**src/rtl/alsu_pipe_if.sv**
```systemverilog
// rtl/alsu_pipe_if.sv - stream handshake and operand/result bundle for alsu_pipe
// Purpose: groups the input transaction, output result and status signals of alsu_pipe.
// Ports (signals):
//   in_valid/in_ready                      input handshake
//   A, B, Cin, serial_in, red_op_A/B,
//   opcode, bypass_A/B, direction          input transaction fields
//   out_valid/out_ready                    output handshake
//   out, err, leds, err_cnt                result and status
// Modports: master drives transactions and consumes results, slave is the ALSU.
interface alsu_pipe_if #(
  parameter int WIDTH = 4
);
  localparam int OW = 2 * WIDTH;

  logic             in_valid;
  logic             in_ready;
  logic [WIDTH-1:0] A;
  logic [WIDTH-1:0] B;
  logic             Cin;
  logic             serial_in;
  logic             red_op_A;
  logic             red_op_B;
  logic [2:0]       opcode;
  logic             bypass_A;
  logic             bypass_B;
  logic             direction;
  logic             out_valid;
  logic             out_ready;
  logic [OW-1:0]    out;
  logic             err;
  logic [15:0]      leds;
  logic [7:0]       err_cnt;

  modport master (
    output in_valid, A, B, Cin, serial_in, red_op_A, red_op_B, opcode,
           bypass_A, bypass_B, direction, out_ready,
    input  in_ready, out_valid, out, err, leds, err_cnt
  );

  modport slave (
    input  in_valid, A, B, Cin, serial_in, red_op_A, red_op_B, opcode,
           bypass_A, bypass_B, direction, out_ready,
    output in_ready, out_valid, out, err, leds, err_cnt
  );
endinterface

```
**src/rtl/alsu_pipe.sv**
```systemverilog
// rtl/alsu_pipe.sv - two-stage pipelined ALSU with valid/ready handshakes
// Purpose: WIDTH-bit signed operands, 2*WIDTH-bit result; stage 1 captures the
//   transaction, stage 2 evaluates it into the registered result.
// Ports:
//   clk   clock, rising edge
//   rst   synchronous reset, active-low
//   bus   alsu_pipe_if.slave (handshakes, operands, result, err, leds, err_cnt)
// Parameters: WIDTH, INPUT_PRIORITY ("A"/"B"), FULL_ADDER ("ON"/"OFF").
// Build option: define ALSU_ERR_CNT_EN to enable the saturating invalid-result counter.
module alsu_pipe #(
  parameter int    WIDTH          = 4,
  parameter string INPUT_PRIORITY = "A",
  parameter string FULL_ADDER     = "ON"
) (
  input logic      clk,
  input logic      rst,
  alsu_pipe_if.slave bus
);
  localparam int OW      = 2 * WIDTH;
  localparam bit PRI_A   = (INPUT_PRIORITY == "A");
  localparam bit ADD_CIN = (FULL_ADDER == "ON");

  // Stage 1: captured transaction
  logic             s1_valid;
  logic [WIDTH-1:0] s1_a;
  logic [WIDTH-1:0] s1_b;
  logic             s1_cin;
  logic             s1_serial;
  logic             s1_red_a;
  logic             s1_red_b;
  logic [2:0]       s1_op;
  logic             s1_byp_a;
  logic             s1_byp_b;
  logic             s1_dir;

  // Stage 2: registered result
  logic             out_valid_r;
  logic [OW-1:0]    out_r;
  logic             err_r;
  logic [15:0]      leds_r;

  logic             load_s2;
  logic             in_ready_w;
  logic             accept;
  logic             invalid;
  logic [OW-1:0]    a_ext;
  logic [OW-1:0]    b_ext;
  logic [OW-1:0]    cin_ext;
  logic [WIDTH-1:0] red_x;
  logic [OW-1:0]    res;

  // S2 accepts when empty or when its current result leaves this cycle, so a
  // full pipe still moves one transaction per cycle.
  assign load_s2    = s1_valid & (~out_valid_r | bus.out_ready);
  assign in_ready_w = rst & (~s1_valid | load_s2);
  assign accept     = bus.in_valid & in_ready_w;

  assign a_ext   = {{WIDTH{s1_a[WIDTH-1]}}, s1_a};
  assign b_ext   = {{WIDTH{s1_b[WIDTH-1]}}, s1_b};
  assign cin_ext = {{(OW-1){1'b0}}, s1_cin & ADD_CIN};

  // Reduction operand: B only when it is the sole flag or B has priority.
  assign red_x = (s1_red_a & (PRI_A | ~s1_red_b)) ? s1_a : s1_b;

  // Reductions are only legal on the two logic opcodes.
  assign invalid = (s1_op[2:1] == 2'b11) |
                   ((s1_red_a | s1_red_b) & (s1_op[2:1] != 2'b00));

  always_comb begin
    res = '0;
    if (invalid) begin
      res = '0;
    end else if (s1_byp_a | s1_byp_b) begin
      res = (s1_byp_a & (PRI_A | ~s1_byp_b)) ? a_ext : b_ext;
    end else begin
      case (s1_op)
        3'b000: res = (s1_red_a | s1_red_b) ? {{(OW-1){1'b0}}, |red_x} : (a_ext | b_ext);
        3'b001: res = (s1_red_a | s1_red_b) ? {{(OW-1){1'b0}}, ^red_x} : (a_ext ^ b_ext);
        // Sign-extended operands keep both the sum and the low OW bits of
        // the product exact for signed inputs.
        3'b010: res = a_ext + b_ext + cin_ext;
        3'b011: res = a_ext * b_ext;
        // Shift/rotate act on whatever result currently sits in the out register.
        3'b100: res = s1_dir ? {out_r[OW-2:0], s1_serial} : {s1_serial, out_r[OW-1:1]};
        3'b101: res = s1_dir ? {out_r[OW-2:0], out_r[OW-1]} : {out_r[0], out_r[OW-1:1]};
        default: res = '0;
      endcase
    end
  end

  always_ff @(posedge clk) begin
    if (!rst) begin
      s1_valid    <= 1'b0;
      s1_a        <= '0;
      s1_b        <= '0;
      s1_cin      <= 1'b0;
      s1_serial   <= 1'b0;
      s1_red_a    <= 1'b0;
      s1_red_b    <= 1'b0;
      s1_op       <= '0;
      s1_byp_a    <= 1'b0;
      s1_byp_b    <= 1'b0;
      s1_dir      <= 1'b0;
      out_valid_r <= 1'b0;
      out_r       <= '0;
      err_r       <= 1'b0;
      leds_r      <= '0;
    end else begin
      if (accept) begin
        s1_valid  <= 1'b1;
        s1_a      <= bus.A;
        s1_b      <= bus.B;
        s1_cin    <= bus.Cin;
        s1_serial <= bus.serial_in;
        s1_red_a  <= bus.red_op_A;
        s1_red_b  <= bus.red_op_B;
        s1_op     <= bus.opcode;
        s1_byp_a  <= bus.bypass_A;
        s1_byp_b  <= bus.bypass_B;
        s1_dir    <= bus.direction;
      end else if (load_s2) begin
        s1_valid <= 1'b0;
      end

      if (load_s2) begin
        out_valid_r <= 1'b1;
        out_r       <= res;
        err_r       <= invalid;
        if (invalid) leds_r <= ~leds_r;
      end else if (out_valid_r & bus.out_ready) begin
        out_valid_r <= 1'b0;
      end
    end
  end

`ifdef ALSU_ERR_CNT_EN
  logic [7:0] err_cnt_r;

  always_ff @(posedge clk) begin
    if (!rst) begin
      err_cnt_r <= 8'h00;
    end else if (load_s2 & invalid & (err_cnt_r != 8'hFF)) begin
      err_cnt_r <= err_cnt_r + 8'h01;
    end
  end

  assign bus.err_cnt = err_cnt_r;
`else
  assign bus.err_cnt = 8'h00;
`endif

  assign bus.in_ready  = in_ready_w;
  assign bus.out_valid = out_valid_r;
  assign bus.out       = out_r;
  assign bus.err       = err_r;
  assign bus.leds      = leds_r;
endmodule

```
**src/flat_wrapper.sv**
```systemverilog
// flat-port wrapper written by rule: the top's interface ports become plain ports
module alsu_pipe_flat 
#(
  parameter int    WIDTH          = 4,
  parameter string INPUT_PRIORITY = " ",
  parameter string FULL_ADDER     = "  "
)
  (clk, rst, bus_in_valid, bus_A, bus_B, bus_Cin, bus_serial_in, bus_red_op_A, bus_red_op_B, bus_opcode, bus_bypass_A, bus_bypass_B, bus_direction, bus_out_ready, bus_in_ready, bus_out_valid, bus_out, bus_err, bus_leds, bus_err_cnt);
  alsu_pipe_if #(.WIDTH(WIDTH)) bus_i ();
  input logic clk;
  input logic rst;
  input wire logic [$bits(bus_i.in_valid)-1:0] bus_in_valid;
  input wire logic [$bits(bus_i.A)-1:0] bus_A;
  input wire logic [$bits(bus_i.B)-1:0] bus_B;
  input wire logic [$bits(bus_i.Cin)-1:0] bus_Cin;
  input wire logic [$bits(bus_i.serial_in)-1:0] bus_serial_in;
  input wire logic [$bits(bus_i.red_op_A)-1:0] bus_red_op_A;
  input wire logic [$bits(bus_i.red_op_B)-1:0] bus_red_op_B;
  input wire logic [$bits(bus_i.opcode)-1:0] bus_opcode;
  input wire logic [$bits(bus_i.bypass_A)-1:0] bus_bypass_A;
  input wire logic [$bits(bus_i.bypass_B)-1:0] bus_bypass_B;
  input wire logic [$bits(bus_i.direction)-1:0] bus_direction;
  input wire logic [$bits(bus_i.out_ready)-1:0] bus_out_ready;
  output wire logic [$bits(bus_i.in_ready)-1:0] bus_in_ready;
  output wire logic [$bits(bus_i.out_valid)-1:0] bus_out_valid;
  output wire logic [$bits(bus_i.out)-1:0] bus_out;
  output wire logic [$bits(bus_i.err)-1:0] bus_err;
  output wire logic [$bits(bus_i.leds)-1:0] bus_leds;
  output wire logic [$bits(bus_i.err_cnt)-1:0] bus_err_cnt;
  assign bus_i.in_valid = bus_in_valid;
  assign bus_i.A = bus_A;
  assign bus_i.B = bus_B;
  assign bus_i.Cin = bus_Cin;
  assign bus_i.serial_in = bus_serial_in;
  assign bus_i.red_op_A = bus_red_op_A;
  assign bus_i.red_op_B = bus_red_op_B;
  assign bus_i.opcode = bus_opcode;
  assign bus_i.bypass_A = bus_bypass_A;
  assign bus_i.bypass_B = bus_bypass_B;
  assign bus_i.direction = bus_direction;
  assign bus_i.out_ready = bus_out_ready;
  assign bus_in_ready = bus_i.in_ready;
  assign bus_out_valid = bus_i.out_valid;
  assign bus_out = bus_i.out;
  assign bus_err = bus_i.err;
  assign bus_leds = bus_i.leds;
  assign bus_err_cnt = bus_i.err_cnt;
  alsu_pipe #(.WIDTH(WIDTH), .INPUT_PRIORITY(INPUT_PRIORITY), .FULL_ADDER(FULL_ADDER)) u_core (.clk(clk), .rst(rst), .bus(bus_i));
endmodule
```
**config.mk**
```make
export PLATFORM = ihp-sg13g2
export DESIGN_NAME = alsu_pipe_flat
export DESIGN_NICKNAME = d
export VERILOG_FILES = /design/src/rtl/alsu_pipe_if.sv /design/src/rtl/alsu_pipe.sv /design/src/flat_wrapper.sv
export SDC_FILE = /design/constraint.sdc
export NUM_CORES = 1
export LEC_CHECK = 0
export BUFFER_PORTS_ARGS = -buffer_cell sg13g2_buf_4
export CORE_ASPECT_RATIO = 0.9
export CORE_MARGIN = 20
export CORE_UTILIZATION = 47
export DETAILED_ROUTE_END_ITERATION = 16
export PLACE_DENSITY_LB_ADDON = 0.15
export SLEW_MARGIN = 20
export SYNTH_ARGS = -nofsm -noshare
export SYNTH_HDL_FRONTEND = slang
export SYNTH_SLANG_ARGS = --single-unit
```
**constraint.sdc**
```tcl
create_clock -name clk -period 3.1 [get_ports clk]
set_input_delay 0.155 -clock clk [delete_from_list [all_inputs] [get_ports clk]]
set_output_delay 0.155 -clock clk [all_outputs]
set_load 0.01 [all_outputs]
```
### Yosys cells after proc, flatten, opt, wreduce, memory -nomap -nowiden

Cells that the tools add are included.

* flip-flop bits (word level): 44
* input port bits: 22
* output and inout bits: 35
* word-level logic and storage cells: 61

* add/sub/neg operators: 1
* $mul: 1
* eq/ne operators: 6
* multiplexer cells: 13
* bitwise logic cells: 19
* reductions and logical operators: 7

Operators with widths (number)
* $mux 8: 7
* $pmux 8 s6: 1
* $not 16->16: 1
* $mul 4x4->8: 1
* $or 8x8->8: 1
* $xor 8x8->8: 1
* $and 1x1->1: 7
* $eq 3x2->1 const B: 2
* $eq 3x3->1 const B: 2
* $reduce_bool 2->1: 3
* $add 4x4->5: 1
* $or 1x1->1: 5
* $mux 1: 4
* $mux 4: 1
* $not 1->1: 4
* $reduce_or 4->1: 1
* $reduce_xor 4->1: 1
* $eq 3x1->1 const B: 1
* $logic_not 3->1: 1
* $eq 2x2->1 const B: 1
* $reduce_and 2->1: 1

### Longest topological paths before layout

* depth in word-level cells: 8
* mapped depth: 13
* depth with buffers taken out: 10

### Worst setup path before layout

No wires, ideal clock.

* path type: register to register
* start point: reg u_core.s1_b[2]
* end point: reg u_core.out_r[6], in the netlist u_core.bus.out[6]
* library setup time: 0.125 ns
* arrival: 1.496 ns
* data required time: 2.975 ns
* slack: 1.480 ns
* stages on the path, launching flop included: 12
* path buffers: 1
* clock period less this slack: 1.620 ns
* cell sequence: dfrbpq_1 -> buf_8 -> nand2_2 -> xor2_1 -> xnor2_1 -> mux2_1 -> a22oi_1 -> or3_1 -> a21oi_2 -> xnor2_1 -> a221oi_1 -> o21ai_1

* word-level cells in the longest chain between the ends: 4
* elaborated cells on any way between the ends: 5
* classes of those cells: add/sub: 1; mul: 1; mux: 3

RTL lines
* start: declaration: RTL line alsu_pipe.sv:26 `logic [WIDTH-1:0] s1_b;`
* start signal: assignment: RTL line alsu_pipe.sv:112 `s1_b <= bus.B;`
* $mul 4x4->8 or $add 4x4->5 (tied branches): RTL line alsu_pipe.sv:82, alsu_pipe.sv:81
* $pmux 8 s6 *: RTL line alsu_pipe.sv:76 `case (s1_op)`
* $mux 8 *: RTL line alsu_pipe.sv:73 `end else if (s1_byp_a | s1_byp_b) begin`
* $mux 8 *: RTL line alsu_pipe.sv:71 `if (invalid) begin`
* end signal: assignment: RTL line alsu_pipe.sv:127 `out_r <= res;`
* end: declaration: RTL line alsu_pipe.sv:38 `logic [OW-1:0] out_r;`

Mark *: on every way between the ends. The rest lies on a longest branch, timed or not.
A chain may end at the register's enable or synchronous reset.

### Worst setup path after layout

* start point: reg u_core.s1_a[1]
* end point: reg u_core.out_r[6], in the netlist u_core.bus.out[6]

* word-level cells in the longest chain between the ends: 4
* elaborated cells on any way between the ends: 5
* classes of those cells: add/sub: 1; mul: 1; mux: 3

RTL lines
* start: declaration: RTL line alsu_pipe.sv:25 `logic [WIDTH-1:0] s1_a;`
* start signal: assignment: RTL line alsu_pipe.sv:111 `s1_a <= bus.A;`
* $mul 4x4->8 or $add 4x4->5 (tied branches): RTL line alsu_pipe.sv:82, alsu_pipe.sv:81
* $pmux 8 s6 *: RTL line alsu_pipe.sv:76
* $mux 8 *: RTL line alsu_pipe.sv:73
* $mux 8 *: RTL line alsu_pipe.sv:71

Marks and branches as above.

==> results.md <==
* Status: finished, final reports clean
* DR vias at 3148
* Most instantiated cells after synthesis: o21ai_1, nor2_1, dfrbpq_1
* Mapped Area at 6110 um^2
* Core Rows at 27
* Hold Crit Class: input pin to register
* Post-layout min period at 2.12 ns
* Sw Share at 21.9%
* Layout cell share with drive strength beyond 1 at 10.6%
* CTS Buf Count at 9
* Fin. Hold Viols at 0
* Post-synthesis sequential area ratio at 35.3%
* RSZ-0062 raised after global routing: no
* Largest net degree at the start of global routing at 9
* Hold_buf cts at 0
* Vias in the first global route at 3258
* Critical Path Sink Type: register
* Clock Tree Root: buf_4
* Die H at 148 um
* Count leader, synth: o21ai_1
* Startpoint types: register
* Slew @ Worst Pin at 0.308 ns
* DRC at 0
* Worst Path Arrival at 2.23 ns
* Yosys top cell by area: dfrbpq_1
* Max Cap Viol at 0
* Drt total wl at 11.8 mm
* WHS at 0.0948 ns
* Layout Area Growth over Synthesis at 16.8%
* Setup Fix Bufs, Post-CTS at 0
* Post-DP HPWL at 9.49 mm
* Slew HR at 87.7%
* Core area at 12200 um^2
* Internal at 1.01 mW
* Setup TNS at 0 ns
* Fin util at 58.3%
* Period utilization at 68.5%
* Final max-slew violation count at 0
* Setup Viol. Count Final at 0
* Pre-antenna DRT Iters at 4
* Ant diodes at 0
* Critical R2R Launch: u_core.s1_a[1]
* Skew final at 0.0108 ns
* DR iter-0 viols at 139
* Main synth FF type: dfrbpq_1
* Routability Congestion at 0.501
* # port buffers at 47
* PnR worst setup slack at 0.976 ns
* R2r setup slk at 0.98 ns
* Clk pwr share at 19.1%
* Hold depth at 3
* Yosys cell types at 32
* Top-Level Pins at 57
* Clock Path Buffers at 2
* Warnings, synthesis at 1
* TAP cells at 0
* Nets at 575
* WL/cell at 21.2 um
* Max Clk Rate at 0.471 GHz
* Antenna Nets Post-Route at 0
* P per Cell Area at 182 nW/um^2
* WP data required at 3.20 ns
* Power Total at 1.30 mW
* Avg Vias per Cell at 5.67
* Max-fanout violation count at 0
* Initial antenna violation count at 0
* Worst skew pair latency at 0.23 ns
* Worst R2R End: u_core.bus.out[6]
* P_sw at 285 uW
* Mean post-synth cell area at 13.5 um^2
* Initial core utilization at 49.9%
* Worst VDD drop at 4.08 mV
* Worst setup path category: register to register
* Seq pwr share at 63.2%
* Depth of the most critical reg-to-reg path at 12
* Die area at 23700 um^2
* Post-placement setup slack at 1.03 ns
* Gr usage total at 6.90%
* Synth Register Bits at 44
* CTS tree: built
* Logic gate share of total power at 17.8%
* Yosys top cell area share at 35.3%
* Static Leak at 343 nW
* Hold path endpoint: u_core.s1_a[1]
* Area contributors post-synth: dfrbpq_1, o21ai_1, nor2_1, xnor2_1, xor2_1
* Global-route wire length before repair at 19.4 mm
* CTS H-tree depth at 3
* Post-CTS sizing at 0
* Critical path peak fanout at 8
* Post-Syn Instances at 453
* Sink Count at 44
* Remaining Overflow, GRT at 0
* Chip width at 160 um
* Clock transition at path regs at 0.05 ns
* Min-Delay Startpoint: bus_A[1]
critical path: stages, from the launching register on:
cell and delay (ns):
dfrbpq_1 0.25, buf_1 0.19, buf_1 0.17, and2_1 0.22
and2_1 0.16, nand4_1 0.14, o21ai_1 0.09, and3_1 0.18
or3_1 0.13, a21oi_2 0.08, xnor2_1 0.11, a221oi_1 0.19
o21ai_1 0.09
layout make-up:
class | count | area, um^2
fillers | 730 | 5110
multi-input cells | 335 | 3350
flip-flops and latches | 44 | 2160
repair buffers | 88 | 980
tie cells | 52 | 377
clock buffers | 9 | 131
inverters | 23 | 125
clock inverters | 4 | 21.8
per-stage QoR:
step / area (um^2) / instances
5_1_grt: 7140 / 555
2_1_floorplan: 6470 / 503
4_1_cts: 7140 / 555
6_report: 7140 / 555
3_3_place_gp: 6990 / 542
3_5_place_dp: 6990 / 542
how the worst max path moves through the flow:
stage / startpoint / to / slack, ns / cells past startpoint
global placement: u_core.s1_a[1] / u_core.bus.out[6] / 1.07 / 12
CTS: u_core.s1_a[1] / u_core.bus.out[6] / 1.01 / 12
detailed placement: u_core.s1_a[1] / u_core.bus.out[6] / 1.03 / 12
global route: u_core.s1_a[1] / u_core.bus.out[6] / 0.74 / 12
finish: u_core.s1_a[1] / u_core.bus.out[6] / 0.98 / 12
floorplan: u_core.s1_b[2] / u_core.bus.out[6] / 1.48 / 11
power by group through the flow:
stage | registers (mW) | clock network [mW] | logic, mW
after CTS | 0.820 | 0.255 | 0.229
final | 0.820 | 0.247 | 0.231
after floorplan | 0.824 | 0 | 0.176
after detailed placement | 0.831 | 0 | 0.228
after global routing | 0.822 | 0.276 | 0.257
after global placement | 0.830 | 0 | 0.223
placed cells by master (no fill, tap or decap):
cell / count
nand4_1: 3
a21o_1: 6
nor3_1: 9
and3_1: 2
and2_1: 12
nor4_1: 3
a21oi_1: 24
a221oi_1: 7
or2_1: 6
nor2b_1: 14
o21ai_1: 59
a21oi_2: 1
xnor2_1: 22
buf_4: 56
tielo: 8
nand2_2: 2
nor2_1: 45
mux2_1: 10
nand3_1: 30
a22oi_1: 15
nand2b_1: 12
and4_1: 1
buf_1: 41
nand2_1: 30
xor2_1: 19
dfrbpq_1: 44
or3_1: 1
tiehi: 44
inv_1: 27
nand3b_1: 2
kinds of logic after synthesis:
logic type / share of synthesized area (%)
simple gates: 23.9
compound gates: 18.1
buf+inv: 9.68
flops: 35.3
xor+xnor: 9.74
mux: 2.97
other cells: 0.238
per-layer routing:
layer / GRT usage [%] / wire, um
Metal5: 0 / 0
Metal4: 0 / 260
Metal2: 17.4 / 6170
Metal3: 11.0 / 5330
registers in the layout (all words and copies together), names as in the netlist:
signal,count
u_core.s1_b,4
u_core.bus.out_valid,1
u_core.s1_byp_b,1
u_core.bus.out,8
u_core.s1_red_b,1
u_core.s1_byp_a,1
u_core.s1_red_a,1
u_core.s1_a,4
u_core.bus.err,1
u_core.s1_valid,1
u_core.s1_op,3
u_core.s1_dir,1
u_core.s1_serial,1
u_core.bus.leds,16
Power figures use the tool's default switching activity.
